$ cat src/rtl/alu_pkg.sv
// Shared definitions for the ALU add/subtract datapath: operation encoding
// and the legal pipeline-depth check used by addsub_pipe.
package alu_pkg;

    typedef enum logic [1:0] {
        OP_ADD = 2'd0,
        OP_SUB = 2'd1,
        OP_ADC = 2'd2,
        OP_SBC = 2'd3
    } addsub_op_t;

    // Bit s set means STAGES = s is a legal pipeline depth (1, 2, 4, 8).
    localparam logic [15:0] ADDSUB_LEGAL_STAGES_MASK = 16'b0000_0001_0001_0110;

    function automatic logic addsub_stages_legal(input int unsigned s);
        logic [3:0] idx;
        idx = s[3:0];
        return (s >= 1 && s <= 8) ? ADDSUB_LEGAL_STAGES_MASK[idx] : 1'b0;
    endfunction

endpackage

$ cat src/rtl/addsub_segment.sv
// One SW-bit slice of the pipelined carry chain; purely combinational,
// the stage registers around it live in addsub_pipe.
module addsub_segment #(
    parameter int SW = 8
) (
    input  logic [SW-1:0] a_i,
    input  logic [SW-1:0] b_i,
    input  logic          c_i,
    output logic [SW-1:0] s_o,
    output logic          c_o
);

    assign {c_o, s_o} = {1'b0, a_i} + {1'b0, b_i} + {{SW{1'b0}}, c_i};

endmodule

$ cat src/rtl/addsub_pipe.sv
// Pipelined add/subtract unit with valid/ready on both sides and a global stall.
// Optional macro ADDSUB_SATURATE_EN clamps the result to the signed limit on overflow.
module addsub_pipe
    import alu_pkg::*;
#(
    parameter int WIDTH  = 32,
    parameter int STAGES = 4
) (
    input  logic             clock,
    input  logic             clear,
    input  logic             in_valid,
    output logic             in_ready,
    input  logic [1:0]       op,
    input  logic [WIDTH-1:0] Ra,
    input  logic [WIDTH-1:0] Rb,
    input  logic             cin,
    output logic             out_valid,
    input  logic             out_ready,
    output logic [WIDTH-1:0] sum,
    output logic             cout,
    output logic             overflow,
    output logic             zero,
    output logic             negative
);

    localparam int SW = WIDTH / STAGES;

    if (!addsub_stages_legal(STAGES) || (WIDTH % STAGES) != 0) begin : g_bad_cfg
        $error("addsub_pipe: illegal WIDTH/STAGES combination");
    end

    // Stage k register holds the operands, the finished low sum bits and the
    // carry into segment k; segment k's result moves on to stage k+1.
    logic [STAGES-1:0][WIDTH-1:0] a_q, a_d;
    logic [STAGES-1:0][WIDTH-1:0] b_q, b_d;
    logic [STAGES-1:0][WIDTH-1:0] s_q, s_d;
    logic [STAGES-1:0]            c_q, c_d;
    logic [STAGES-1:0]            v_q, v_d;

    logic [STAGES-1:0][SW-1:0]    seg_s;
    logic [STAGES-1:0]            seg_c;

    logic             out_valid_q, out_valid_d;
    logic [WIDTH-1:0] sum_q, sum_d;
    logic             cout_q, cout_d;
    logic             overflow_q, overflow_d;
    logic             zero_q, zero_d;
    logic             negative_q, negative_d;

    addsub_op_t       op_e;
    logic [WIDTH-1:0] b_in;
    logic             c_in;
    logic [WIDTH-1:0] fin_sum;
    logic [WIDTH-1:0] res;
    logic             a_msb, b_msb, ovf;
    logic             stall;

    assign op_e  = addsub_op_t'(op);
    assign stall = out_valid_q && !out_ready;

    for (genvar gi = 0; gi < STAGES; gi++) begin : g_seg
        addsub_segment #(.SW(SW)) u_seg (
            .a_i (a_q[gi][gi*SW +: SW]),
            .b_i (b_q[gi][gi*SW +: SW]),
            .c_i (c_q[gi]),
            .s_o (seg_s[gi]),
            .c_o (seg_c[gi])
        );
    end

    always_comb begin
        b_in = (op_e == OP_SUB || op_e == OP_SBC) ? ~Rb : Rb;
        case (op_e)
            OP_ADD:  c_in = 1'b0;
            OP_SUB:  c_in = 1'b1;
            default: c_in = cin;
        endcase
    end

    always_comb begin
        a_d = a_q;
        b_d = b_q;
        s_d = s_q;
        c_d = c_q;
        v_d = v_q;

        a_d[0] = Ra;
        b_d[0] = b_in;
        s_d[0] = '0;
        c_d[0] = c_in;
        v_d[0] = in_valid;
        for (int k = 1; k < STAGES; k++) begin
            a_d[k]                  = a_q[k-1];
            b_d[k]                  = b_q[k-1];
            s_d[k]                  = s_q[k-1];
            s_d[k][(k-1)*SW +: SW]  = seg_s[k-1];
            c_d[k]                  = seg_c[k-1];
            v_d[k]                  = v_q[k-1];
        end

        fin_sum                          = s_q[STAGES-1];
        fin_sum[(STAGES-1)*SW +: SW]     = seg_s[STAGES-1];
        a_msb = a_q[STAGES-1][WIDTH-1];
        b_msb = b_q[STAGES-1][WIDTH-1];
        ovf   = (a_msb == b_msb) && (fin_sum[WIDTH-1] != a_msb);

        res = fin_sum;
`ifdef ADDSUB_SATURATE_EN
        if (ovf) begin
            res = a_msb ? {1'b1, {(WIDTH-1){1'b0}}} : {1'b0, {(WIDTH-1){1'b1}}};
        end
`endif

        out_valid_d = v_q[STAGES-1];
        sum_d       = res;
        cout_d      = seg_c[STAGES-1];
        overflow_d  = ovf;
        zero_d      = (res == '0);
        negative_d  = fin_sum[WIDTH-1];
    end

    always_ff @(posedge clock) begin
        if (clear) begin
            a_q         <= '0;
            b_q         <= '0;
            s_q         <= '0;
            c_q         <= '0;
            v_q         <= '0;
            out_valid_q <= 1'b0;
            sum_q       <= '0;
            cout_q      <= 1'b0;
            overflow_q  <= 1'b0;
            zero_q      <= 1'b0;
            negative_q  <= 1'b0;
        end else if (!stall) begin
            a_q         <= a_d;
            b_q         <= b_d;
            s_q         <= s_d;
            c_q         <= c_d;
            v_q         <= v_d;
            out_valid_q <= out_valid_d;
            sum_q       <= sum_d;
            cout_q      <= cout_d;
            overflow_q  <= overflow_d;
            zero_q      <= zero_d;
            negative_q  <= negative_d;
        end
    end

    // The last stage only consumes its own segment and the operand MSBs.
    logic unused_last_stage;
    assign unused_last_stage = ^{a_q[STAGES-1], b_q[STAGES-1], s_q[STAGES-1]};

    assign in_ready  = !stall;
    assign out_valid = out_valid_q;
    assign sum       = sum_q;
    assign cout      = cout_q;
    assign overflow  = overflow_q;
    assign zero      = zero_q;
    assign negative  = negative_q;

endmodule

$ cat config.mk
export PLATFORM = ihp-sg13g2
export DESIGN_NAME = addsub_pipe
export DESIGN_NICKNAME = d
export VERILOG_FILES = /design/src/rtl/alu_pkg.sv /design/src/rtl/addsub_segment.sv /design/src/rtl/addsub_pipe.sv
export SDC_FILE = /design/constraint.sdc
export NUM_CORES = 1
export LEC_CHECK = 0
export ABC_AREA = 1
export BUFFER_PORTS_ARGS = -buffer_cell sg13g2_buf_4
export CAP_MARGIN = 0
export CORE_ASPECT_RATIO = 1.25
export CORE_MARGIN = 30
export CORE_UTILIZATION = 54
export CTS_BUF_LIST = sg13g2_buf_4
export CTS_CLUSTER_SIZE = 6
export DETAILED_ROUTE_END_ITERATION = 6
export PLACE_DENSITY = 0.79
export SLEW_MARGIN = 10
export SYNTH_ARGS = -nofsm -noshare
export SYNTH_HDL_FRONTEND = slang
export SYNTH_SLANG_ARGS = --single-unit
$ cat constraint.sdc
create_clock -name clock -period 1.27 [get_ports clock]
set_clock_uncertainty 0.15 [all_clocks]
set_input_delay 0.127 -clock clock [delete_from_list [all_inputs] [get_ports clock]]
set_output_delay 0.127 -clock clock [all_outputs]
set_load 0.02 [all_outputs]
=== After elaboration in Yosys (flattened, before gate mapping) ===
Index checks and enable logic that the tools add are counted.
W data, S select, Z words.

* Bits in registers: 349
* Word-level logic and storage cells: 41

* Add/sub/neg operators: 8
* Equal/unequal tests: 4
* Multiplexer cells: 2
* Bitwise operators: 1
* Reductions and logical operators: 7

{| class="wikitable"
|+ Operator list
! cell !! count
|-
| $add A8 B8 Y9 || 4
|-
| $add A9 B1 Y9 || 4
|-
| $logic_not A32 Y1 || 1
|-
| $mux W32 || 1
|-
| $not A32 Y32 || 1
|-
| $eq A2 B1 Y1 const B || 1
|-
| $eq A2 B2 Y1 const B || 1
|-
| $logic_and A1 B1 Y1 || 2
|-
| $logic_not A1 Y1 || 2
|-
| $logic_not A2 Y1 || 1
|-
| $pmux W1 S2 || 1
|-
| $eq A1 B1 Y1 || 1
|-
| $logic_or A1 B1 Y1 || 1
|-
| $ne A1 B1 Y1 || 1
|}

=== Longest topological paths before layout ===
Gate-level depths: netlist of the first run.

* Depth after elaboration: 4
* Gate-level depth with buffers: 17

=== Hierarchy ===
Synthesis of the first run repeated with hierarchy kept, for this count alone.

* Cell total of the unflattened synthesis: 1,295
* Area, all modules: 22,475.0 µm²

{| class="wikitable"
|+ By module, submodules not included
! module !! instances !! cells an instance !! area an instance (µm²) !! seq. area each (µm²)
|-
| addsub_pipe || 1 || 1,055 || 20,196.1 || 12,345.2
|-
| addsub_segment || 4 || 60 || 569.7 || 0.0
|}

=== Worst setup path before layout of the first run ===
No wires, ideal clock.

* Path kind: register -> register
* From: register a_q[120] in the netlist's numbering
* To: register zero_q, in the netlist zero
* Setup time: 122 ps
* Arrival: 1,095 ps
* Required time: 998 ps
* Path slack: -97 ps
* Stages on the path, launching flop included: 17
* Buffers on the path: 0
* Clock period less this slack: 1,367 ps
* Cell sequence: dfrbpq_1 > nor2_2 > o21ai_1 > nand2_2 > nand2_2 > nand2_2 > nand2_2 > nand2_2 > nand2_2 > nand2_2 > nand3_1 > nand3_1 > nand2_2 > nand2_2 > nand2_2 > nand2_2 > a21oi_2

* Longest elaborated chain between the ends: 3

{| class="wikitable"
|+ RTL lines
! what !! RTL line !! text
|-
| start: declaration || addsub_pipe.sv:34 || <nowiki>logic [STAGES-1:0][WIDTH-1:0] a_q, a_d;</nowiki>
|-
| start signal: assignment || addsub_pipe.sv:124 || <nowiki>a_q <= '0;</nowiki>
|-
| start signal: assignment || addsub_pipe.sv:136 || <nowiki>a_q <= a_d;</nowiki>
|-
| $add A8 B8 Y9 || addsub_segment.sv:13 || <nowiki>assign {c_o, s_o} = {1'b0, a_i} + {1'b0, b_i} + {{SW{1'b0}}, c_i};</nowiki>
|-
| $add A9 B1 Y9 || addsub_segment.sv:13 ||
|-
| $logic_not A32 Y1 || addsub_pipe.sv:118 || <nowiki>zero_d = (res == '0);</nowiki>
|-
| end signal: assignment || addsub_pipe.sv:145 || <nowiki>zero_q <= zero_d;</nowiki>
|-
| end: declaration || addsub_pipe.sv:47 || <nowiki>logic zero_q, zero_d;</nowiki>
|}

No other way between the ends.
A chain may end at the register's enable or synchronous reset.

=== Final worst setup path of the first run ===
* From: register b_q[120] in the netlist's numbering
* To: register zero_q, in the netlist zero

* Longest elaborated chain between the ends: 3

{| class="wikitable"
|+ RTL lines
! what !! RTL line !! text
|-
| start: declaration || addsub_pipe.sv:35 || <nowiki>logic [STAGES-1:0][WIDTH-1:0] b_q, b_d;</nowiki>
|-
| start signal: assignment || addsub_pipe.sv:125 || <nowiki>b_q <= '0;</nowiki>
|-
| start signal: assignment || addsub_pipe.sv:137 || <nowiki>b_q <= b_d;</nowiki>
|-
| $add A8 B8 Y9 || addsub_segment.sv:13 ||
|-
| $add A9 B1 Y9 || addsub_segment.sv:13 ||
|-
| $logic_not A32 Y1 || addsub_pipe.sv:118 ||
|}

No other way between the ends.

==> run_results.csv, run 1 <==
group,metric,value,unit
worst_setup_path,critPathLaunchType,"register",
worst_setup_path,end_kind,"register",
yosys,synth_area_leader_cell,"dfrbpq_1",
clock_tree,cts_root_buf,"buf_4",
sta,timing.final.crit_period,1.58,ns
placement,io_buffers,108,
worst_setup_path,cp_data_required_time,1.39,ns
clock_tree,cts-hold-fix-buffers,76,
floorplan,dieArea,65700,µm²
yosys,ys_types,23,
clock_tree,numCtsBuffers,53,
yosys,syn-instance-count,1205,
global_routing,grt_pass1_vias,10100,
yosys,synth.top_cell.area_share,59.5,%
detailed_routing,viasPerCell,5.39,
sta,hold_viol_final,5,
placement,dp_hpwl,29.7,mm
worst_setup_path,cp.arrival,1.70,ns
yosys,synthFlopType,"dfrbpq_1",
layout,nNetsFinal,1998,
detailed_routing,ant_nets,0,
worst_setup_path,rrSetupSlack,-0.31,ns
sta,holdWs,-0.249,ns
yosys,synth_seq_cells,252,
detailed_routing,drt-initial-drc-count,624,
floorplan,coreArea,37600,µm²
sta,drv_fanout,0,
yosys,avgSynthCellArea,17.2,µm²
detailed_routing,first_pass_iters,4,
clock_tree,clkTransAtPathRegs,0.05,ns
hold_path,hp-class,"in2reg",
yosys,synthTopCellsByArea,"dfrbpq_1, o21ai_1, a21oi_1",
floorplan,die_w,235,µm
status,violations,"hold timing, setup timing",
layout,multi_input_area,7200,µm²
yosys,yosysWarnings,1,
power_and_ir_drop,vdd_drop_max,19900,µV
floorplan,io_pins,109,
sta,setup_viol,69,
power_and_ir_drop,powerDensity,550,nW/µm²
layout,n_fill_cell,1275,
yosys,synthesis.area,20800,µm²
floorplan,num_rows,57,
clock_tree,clkLatencyLatePin,0.39,ns
placement,place.gp.congestion,0.506,
detailed_routing,routedWlPerCell,24.2,µm
sta,fmaxAchievable,0.632,GHz
detailed_routing,drc,0,
worst_setup_path,cp_max_fo,3,
layout,final-seq-area,12400,µm²
yosys,seq_area_frac_synth,59.5,%
floorplan,tap_cells,0,
worst_setup_path,critPathKind,"reg2reg",
job,maxCapViolCount,0,
clock_tree,clkSinkCount,252,
layout,area_delta_synth_final,45.4,%
clock_tree,cts_tree,"done",
layout,layout_common_cells,"o21ai_1, tiehi, dfrbpq_1, a21oi_1, buf_1",
power_and_ir_drop,leakage,757,nW
layout,antenna_cells,0,
sta,fin_crit_sh,124,%
clock_tree,cts-htree-levels,3,
global_routing,grt_max_degree,9,
sta,rsz0062_at_grt,"yes",
status,status,"complete, but fails checks",
detailed_routing,vias,10500,
layout,drive_gt1_share,20.1,%
global_routing,antenna_found_initial,0,
global_routing,grtUsageTotal,8.38,%
clock_tree,clk_path_buf_depth,3,
sta,relSlewSlack,89.2,%
sta,finalSetupTns,-5.56,ns
sta,worst_pin_slew,0.272,ns
detailed_routing,drt_wl_total,47.0,mm
layout,layout_commonest_cell,"o21ai_1",
floorplan,start_util,55.1,%
sta,setup_ws,-0.311,ns
floorplan,dieHeight,279,µm
global_routing,overflow,0,
sta,slew_viol_final,0,
global_routing,grt_pass1_wl,65.6,mm
## kinds of logic after synthesis
| logic type | share of synthesized area, % |
|---|---|
| AO/OA/AOI/OAI | 22.2 |
| buffers and inverters | 6.75 |
| flip-flops | 59.5 |
| XOR/XNOR | 5.87 |
| other | 0.0350 |
| AND/OR/NAND/NOR | 5.64 |
## flip-flops by register name, summed over array words and instances, names as in the netlist
register / cells
c_q: 4
overflow: 1
sum: 32
a_msb: 1
s_d: 24
fin_sum: 24
cout: 1
a_d: 72
zero: 1
out_valid: 1
b_msb: 1
b_q: 7
b_d: 72
a_q: 7
v_q: 4
## repair_timing
item                       CTS  global route
pin swaps                   18            55
setup buffers               49            46
setup endpoints to repair  118           185
resized for setup           65           181
hold endpoints to repair    73             5
## per-layer routing
metal   global-route usage [%]  wire [µm]
Metal2                    22.6      27300
Metal3                    11.8      17600
Metal4                   0.279       2130
Metal5                       0          7
## critical path, cell delays in order, from the launching register on
cell and delay (ns):
dfrbpq_2 0.20, nor2_2 0.04, o21ai_1 0.16, buf_1 0.11, xnor2_1 0.10, buf_2 0.11, nand2_2 0.05, nor4_2 0.11
nand2_1 0.08, nor2b_1 0.08, nand2_1 0.07, nor2_2 0.08, nand2_2 0.06, a21oi_2 0.06
## area by class of cell
cell class,instances,area share (%)
clock buffers,57,2.74
clock inverters,14,0.270
inverters,138,2.55
multi-input cells,725,23.8
flip-flops and latches,252,41.0
tie cells,252,6.06
repair buffers,505,23.6
## cell usage after synthesis (4+ instances only)
cell type,n
a21oi_1,253
buf_1,88
dfrbpq_1,252
inv_1,137
nand2_1,58
nand2_2,32
nand3_1,7
nor2_1,12
nor2_2,4
nor2b_1,6
nor4_1,5
o21ai_1,254
xnor2_1,58
xor2_1,26
## per-stage QoR
step           instance area (µm²)  utilization, %  total power (W)  std cells  worst slack [ns]
2_1_floorplan                22600               -           0.0122       1456           -0.0935
3_3_place_gp                 25700            68.3           0.0127       1735            -0.295
3_5_place_dp                 25700            68.3           0.0128       1736            -0.311
4_1_cts                      28600            76.0           0.0164       1932            -0.205
5_1_grt                      30200            80.2           0.0171       1943            -0.421
6_report                     30200            80.2           0.0166       1943            -0.311
## worst paths after layout
| path | start | end | cells after the start |
|---|---|---|---|
| max | b_q[120] | zero | 13 |
| min | clear | out_valid | 2 |
| max reg2reg | b_q[120] | zero | 13 |
| min reg2reg | sum[22] | sum[22] | 2 |
## power by group
part | total, W | internal [W] | switching (W)
logic | 0.00156 | 0.000766 | 0.000795
registers | 0.0115 | 0.0113 | 0.000182
clock network | 0.00358 | 0.00168 | 0.00189
total | 0.0166 | 0.0137 | 0.00287
Note: power is estimated with default switching activity, not from simulation.
==> run 2, diff against run 1 <==
CELL_PAD_IN_SITES_DETAIL_PLACEMENT = 1   (was unset)
CELL_PAD_IN_SITES_GLOBAL_PLACEMENT = 2   (was unset)
CORE_UTILIZATION = 37   (was 54)
PLACE_DENSITY = unset   (was 0.79)
PLACE_DENSITY_LB_ADDON = 0.1   (was unset)
==> run 2 against run 1 <==
The run still ends with hold timing, setup timing unresolved. Routed wire length rose by 1.5%. Core utilization fell by 21 points. First-iteration DRC count fell by 57%. Maximum frequency rose by 1.2%. Count of clock-buffer cells in the layout did not move. Setup slack improved by 0.019 ns. Die area rose by 34%. Design area rose by 8.3%. Sequential share of layout area fell by 3.2 points. Largest cell class unchanged.
==> run_results.csv, run 2 (synthesis gave the netlist of run 1 again) <==
group,metric,value,unit
layout,layout_common_cells,"o21ai_1, tiehi, dfrbpq_1, a21oi_1, buf_1",
detailed_routing,routedWlPerCell,23.8,µm
layout,antenna_cells,0,
clock_tree,clk_path_buf_depth,3,
hold_path,whs_path_depth,2,
floorplan,dieArea,88300,µm²
detailed_routing,viasPerCell,4.97,
worst_setup_path,critPathLaunchType,"register",
worst_setup_path,reg2reg_to,"zero",
detailed_routing,ant_nets,0,
worst_setup_path,ff2ff_path_depth,16,
global_routing,overflow,0,
layout,drive_gt1_share,21.7,%
placement,io_buffers,108,
power_and_ir_drop,leakage,1500,nW
job,maxCapViolCount,0,
layout,nNetsFinal,2055,
worst_setup_path,crit_slowest_cell,"dfrbpq_2",
global_routing,grt_pass1_vias,10700,
power_and_ir_drop,powerDensity,514,nW/µm²
layout,post-route-util,59.3,%
hold_path,hp-class,"in2reg",
global_routing,antenna_found_initial,0,
layout,n_fill_cell,3490,
hold_path,hp-start,"clear",
worst_setup_path,path_cells,"nor2_2 > o21ai_1 > nand2_2 > nand2_2 > nand2_2 > nand2_2 > nand2_2 > nand2_2 > nand2_2 > nand3_1 > nand3_1 > buf_1 > nand3b_1 > nand2_2 > nand2_2 > a21oi_2",
sta,fin_crit_sh,123,%
worst_setup_path,cp_data_required_time,1.41,ns
clock_tree,cts-htree-levels,3,
detailed_routing,drt-initial-drc-count,269,
floorplan,die_w,272,µm
global_routing,grtUsageTotal,6.74,%
worst_setup_path,cp_num_buf_inv,1,
sta,timing.final.crit_period,1.56,ns
floorplan,io_pins,109,
floorplan,coreArea,55100,µm²
sta,holdWs,-0.260,ns
worst_setup_path,cp_max_fo,3,
worst_setup_path,end_kind,"register",
floorplan,num_rows,69,
detailed_routing,metal3_length,19.0,mm
power_and_ir_drop,vdd_drop_max,12600,µV
floorplan,dieHeight,325,µm
global_routing,grt_pass1_wl,70.9,mm
floorplan,start_util,37.7,%
clock_tree,clkTransAtPathRegs,0.05,ns
sta,rsz0062_at_grt,"yes",
worst_setup_path,slowest_delay,0.20,ns
sta,setup_ws,-0.292,ns
clock_tree,numCtsBuffers,54,
floorplan,tap_cells,0,
sta,fmaxAchievable,0.640,GHz
worst_setup_path,rrSetupSlack,-0.29,ns
worst_setup_path,cpMostUsedCell,"nand2_2",
layout,area_delta_synth_final,57.5,%
status,status,"complete, but fails checks",
detailed_routing,drc,0,
worst_setup_path,r2r-start,"a_q[120]",
sta,slew_viol_final,0,
sta,relSlewSlack,89.5,%
placement,dp_slack,-0.331,ns
sta,worst_pin_slew,0.262,ns
detailed_routing,drt-metal2-wl,28.2,mm
worst_setup_path,crit_family,"simple AND/OR/NAND/NOR gates",
placement,dp_hpwl,33.3,mm
global_routing,grt_max_degree,9,
clock_tree,clkLatencyLatePin,0.41,ns
status,violations,"hold timing, setup timing",
worst_setup_path,cp.arrival,1.70,ns
detailed_routing,wl_metal4,508,µm
detailed_routing,vias,9992,
detailed_routing,first_pass_iters,4,
hold_path,hold_end,"zero",
placement,place.gp.congestion,0.492,
clock_tree,cts_root_buf,"buf_4",
sta,drv_fanout,0,
clock_tree,clkSinkCount,252,
clock_tree,cts_tree,"done",
layout,layout_commonest_cell,"o21ai_1",
worst_setup_path,critPathKind,"reg2reg",
detailed_routing,drt_wl_total,47.7,mm
sta,setup_viol,126,
sta,hold_viol_final,5,
-- run 2: cell count changes in the layout (fill, tap and decap cells not counted), moves of 3 or more --
cell,change
dfrbpq_1,+3
buf_16,+51
dfrbpq_2,-3
buf_2,-7
buf_4,-6
inv_1,+12
dlygate4sd3_1,+6
a21oi_2,+10
buf_1,+8
a21oi_1,-10
buf_8,+4
-- run 2: worst reg2reg max path, stage by stage (launching register included) --
cell and delay [ns]:
dfrbpq_2 0.20, nor2_2 0.07, o21ai_1 0.11, nand2_2 0.05, nand2_2 0.06, nand2_2 0.04
nand2_2 0.05, nand2_2 0.04, nand2_2 0.05, nand2_2 0.04, nand3_1 0.13, nand3_1 0.10
buf_1 0.08, nand3b_1 0.09, nand2_2 0.07, nand2_2 0.06, a21oi_2 0.05
-- run 2: how the worst max path moves through the flow --
stage            to  slack [ns]   startpoint  depth (start not counted)
4_1_cts        zero       -0.22     b_q[120]                         14
6_report       zero       -0.29     a_q[120]                         16
3_3_place_gp   zero       -0.30  fin_sum[23]                          9
5_1_grt        zero       -0.40     a_q[120]                         16
3_5_place_dp   zero       -0.33  fin_sum[23]                          9
2_1_floorplan  zero       -0.09     a_q[120]                         16
-- run 2: cell type report --
| type | instances | area, µm² | share of cell area, % |
|---|---|---|---|
| clock buffer | 57 | 827 | 2.53 |
| clock inverter | 24 | 132 | 0.405 |
| inverter | 138 | 767 | 2.35 |
| multi-input combinational | 725 | 7240 | 22.2 |
| sequential | 252 | 12400 | 37.8 |
| tie | 252 | 1830 | 5.59 |
| timing repair buffer | 561 | 9530 | 29.2 |
-- run 2: report_power, final --
group          total [W]  internal (W)  switching [W]
combinational    0.00167      0.000883       0.000785
sequential        0.0115        0.0113       0.000172
clock            0.00367       0.00170        0.00196
-- run 2: timing repair --
action                                 in CTS  in global routing
resized for setup                         156                185
setup buffers                              54                 68
pin swaps                                  21                 70
hold buffers                               81                  1
setup endpoints to repair                 168                209
endpoints found under the hold margin      71                  6
-- run 2: metal layers --
| layer | share of wire, % | global-route usage [%] | up-vias |
|---|---|---|---|
| Metal1 | - | - | 5577 |
| Metal2 | 59 | 17.4 | 4357 |
| Metal3 | 40 | 10.2 | 58 |
| Metal4 | 1.1 | 0 | 0 |
| Metal5 | 0 | 0 | - |
-- run 2: through the flow --
stage	cell area [µm²]	hold slack [ns]	setup TNS [ns]	power, W	instances
CTS	30200	-0.285	-5.40	0.0167	1972
finish	32700	-0.260	-5.55	0.0168	2009
detailed placement	26300	0.132	-8.91	0.0128	1761
global route	32700	-0.309	-20.67	0.0174	2009
floorplan	22600	0.116	-0.477	0.0122	1456
global placement	26300	0.126	-5.83	0.0128	1760
==> run 3, diff against run 2 <==
CORE_UTILIZATION = 38   (was 37)
SYNTH_HIERARCHICAL = 1   (was unset)
==> run 3 against run 2 <==
The flow still finishes with violations (hold timing, setup timing). Synthesized cell count grew 7.5%. Clock power is essentially flat. Design area shrank 9.0%. Combinational power shrank 8%. Critical path type unchanged. Critical endpoint unchanged. Largest cell class unchanged.
==> run_results.csv, run 3 <==
group,metric,value,unit
floorplan,num_rows,71,
floorplan,coreArea,58200,µm²
worst_setup_path,cp_num_cells,18,
layout,n_fill_cell,3974,
yosys,ys_types,28,
sta,fin_crit_sh,134,%
yosys,seq_area_frac_synth,54.9,%
detailed_routing,first_pass_iters,4,
clock_tree,cts_tree,"done",
status,violations,"hold timing, setup timing",
worst_setup_path,crit_slowest_cell,"dfrbpq_2",
global_routing,overflow,0,
yosys,yosysWarnings,7,
layout,antenna_cells,0,
power_and_ir_drop,p_int,0.0137,W
layout,layout_commonest_cell,"o21ai_1",
worst_setup_path,cp.arrival,1.84,ns
sta,hold_viol_final,2,
global_routing,grt_pass1_vias,11100,
job,maxCapViolCount,0,
layout,area_delta_synth_final,32.4,%
worst_setup_path,critPathLaunchType,"register",
yosys,avgSynthCellArea,17.4,µm²
layout,multi_input_area,7700,µm²
layout,drive_gt1_share,20.9,%
detailed_routing,drc,0,
layout,nNetsFinal,2074,
floorplan,die_w,278,µm
worst_setup_path,end_kind,"register",
floorplan,io_pins,109,
power_and_ir_drop,netSwitchingFraction,17.3,%
clock_tree,clk_path_buf_depth,3,
global_routing,antenna_found_initial,0,
detailed_routing,vias,9881,
worst_setup_path,reg2reg_to,"zero",
clock_tree,clkSinkCount,252,
layout,layout_common_cells,"o21ai_1, tiehi, dfrbpq_1, a21oi_1, buf_1",
yosys,syn-instance-count,1295,
power_and_ir_drop,clkPwrFrac,22.0,%
floorplan,start_util,38.6,%
yosys,yosysMostFrequentCell,"o21ai_1",
worst_setup_path,ff2ff_path_depth,18,
worst_setup_path,r2r-start,"a_q[120]",
sta,drv_fanout,0,
clock_tree,clkLatencyLatePin,0.41,ns
sta,fmaxAchievable,0.586,GHz
worst_setup_path,path_cells,"nor2_2 > o21ai_1 > nand2_1 > nand2_2 > nand2_2 > nand2_2 > nand2_2 > nand2b_2 > nand3_1 > nand2_2 > nand2_2 > nand2_2 > nand2_2 > nor3_2 > nand3_1 > nor2_1 > nand2_1 > a21oi_1",
yosys,synthesis.area,22500,µm²
worst_setup_path,cp-endpoint,"zero",
sta,relSlewSlack,92.4,%
sta,worst_pin_slew,0.191,ns
sta,setup_viol,24,
worst_setup_path,cpMostUsedCell,"nand2_2",
worst_setup_path,worstSetupStartpoint,"a_q[120]",
clock_tree,cts-htree-levels,3,
sta,timing.final.crit_period,1.71,ns
worst_setup_path,slowest_delay,0.20,ns
placement,dp_hpwl,33.3,mm
yosys,synth_seq_cells,252,
yosys,synthFlopType,"dfrbpq_1",
detailed_routing,ant_nets,0,
power_and_ir_drop,leakage,1780,nW
worst_setup_path,crit_family,"simple AND/OR/NAND/NOR gates",
global_routing,grt_pass1_wl,70.5,mm
power_and_ir_drop,powerDensity,558,nW/µm²
detailed_routing,drt_wl_total,43.6,mm
worst_setup_path,cp_num_buf_inv,0,
detailed_routing,routedWlPerCell,21.5,µm
status,status,"complete, but fails checks",
floorplan,tap_cells,0,
clock_tree,numCtsBuffers,55,
placement,io_buffers,108,
yosys,synth_area_leader_cell,"dfrbpq_1",
detailed_routing,drt-initial-drc-count,249,
sta,slew_viol_final,0,
global_routing,grtUsageTotal,6.36,%
global_routing,grt_max_degree,9,
floorplan,dieArea,92100,µm²
clock_tree,cts_root_buf,"buf_4",
hold_path,hp-class,"in2reg",
clock_tree,clkTransAtPathRegs,0.04,ns
power_and_ir_drop,power.total,0.0166,W
floorplan,dieHeight,332,µm
yosys,synth_common_cells,"o21ai_1, dfrbpq_1, a21oi_1",
worst_setup_path,rrSetupSlack,-0.44,ns
placement,place.gp.congestion,0.504,
worst_setup_path,cp_data_required_time,1.40,ns
detailed_routing,viasPerCell,4.87,
worst_setup_path,critPathKind,"reg2reg",
sta,rsz0062_at_grt,"yes",
worst_setup_path,cp_max_fo,3,
sta,holdWs,-0.270,ns
layout,final-seq-area,12400,µm²
power_and_ir_drop,p_seq_share,68.7,%
power_and_ir_drop,vdd_drop_max,7250,µV
sta,setup_ws,-0.437,ns
yosys,synth.top_cell.area_share,54.9,%
yosys,synthTopCellsByArea,"dfrbpq_1, o21ai_1, a21oi_1",
power_and_ir_drop,switchingPower,0.00287,W
power_and_ir_drop,combPwrFrac,9.3,%
[run 3: power by group through the flow]
stage | logic, W | registers [W] | clock network, W
finish | 0.00154 | 0.0114 | 0.00365
global route | 0.00173 | 0.0114 | 0.00412
floorplan | 0.000794 | 0.0115 | 0
CTS | 0.00153 | 0.0114 | 0.00376
detailed placement | 0.00130 | 0.0115 | 0
global placement | 0.00128 | 0.0115 | 0
[run 3: what timing repair did]
item,in CTS,in global routing
hold endpoints to repair,83,3
pin swaps,20,34
setup buffers,46,20
hold buffers,81,1
setup endpoints to repair,81,57
resized for setup,32,59
[run 3: worst min path at each step]
stage,from,to,slack [ns],depth (start not counted)
6_report,clear,zero,-0.27,2
5_1_grt,clear,zero,-0.34,2
4_1_cts,clear,zero,-0.31,2
2_1_floorplan,clear,out_valid,0.03,1
3_5_place_dp,v_q[1],v_q[2],0.13,2
3_3_place_gp,a_d[82],a_d[114],0.12,2
[run 3: layer usage]
layer	wire length, µm	vias up	global-route usage [%]
Metal5	0	-	0
Metal3	18800	27	10.1
Metal4	199	0	0.0692
Metal1	-	5662	-
Metal2	24700	4192	15.8
[run 3: cells by family after synthesis]
group                     synth area share (%)
AOI/OAI and AO/OA                         21.7
xor gates and xnor gates                  3.88
other                                   0.0323
buffers and inverters                     11.3
DFF                                       54.9
and+or+nand+nor                           8.17
[run 3: stage by stage]
step	worst slack, ns	utilization, %	instances	TNS (ns)	cell area, µm²
6_report	-0.437	51.1	2028	-3.49	29800
3_3_place_gp	-0.299	46.0	1835	-1.71	26800
2_1_floorplan	-0.252	-	1546	-0.425	24300
4_1_cts	-0.405	50.8	2043	-3.92	29600
3_5_place_dp	-0.473	46.0	1838	-14.67	26800
5_1_grt	-0.530	51.1	2028	-6.08	29800
[run 3: cell type report]
type                            count  share of cell area (%)
Sequential cell                   252                    41.6
Clock inverter                     25                   0.463
Multi-Input combinational cell    784                    25.9
Timing Repair Buffer              488                    19.8
Tie cell                          252                    6.15
Clock buffer                       57                    2.78
Inverter                          170                    3.32
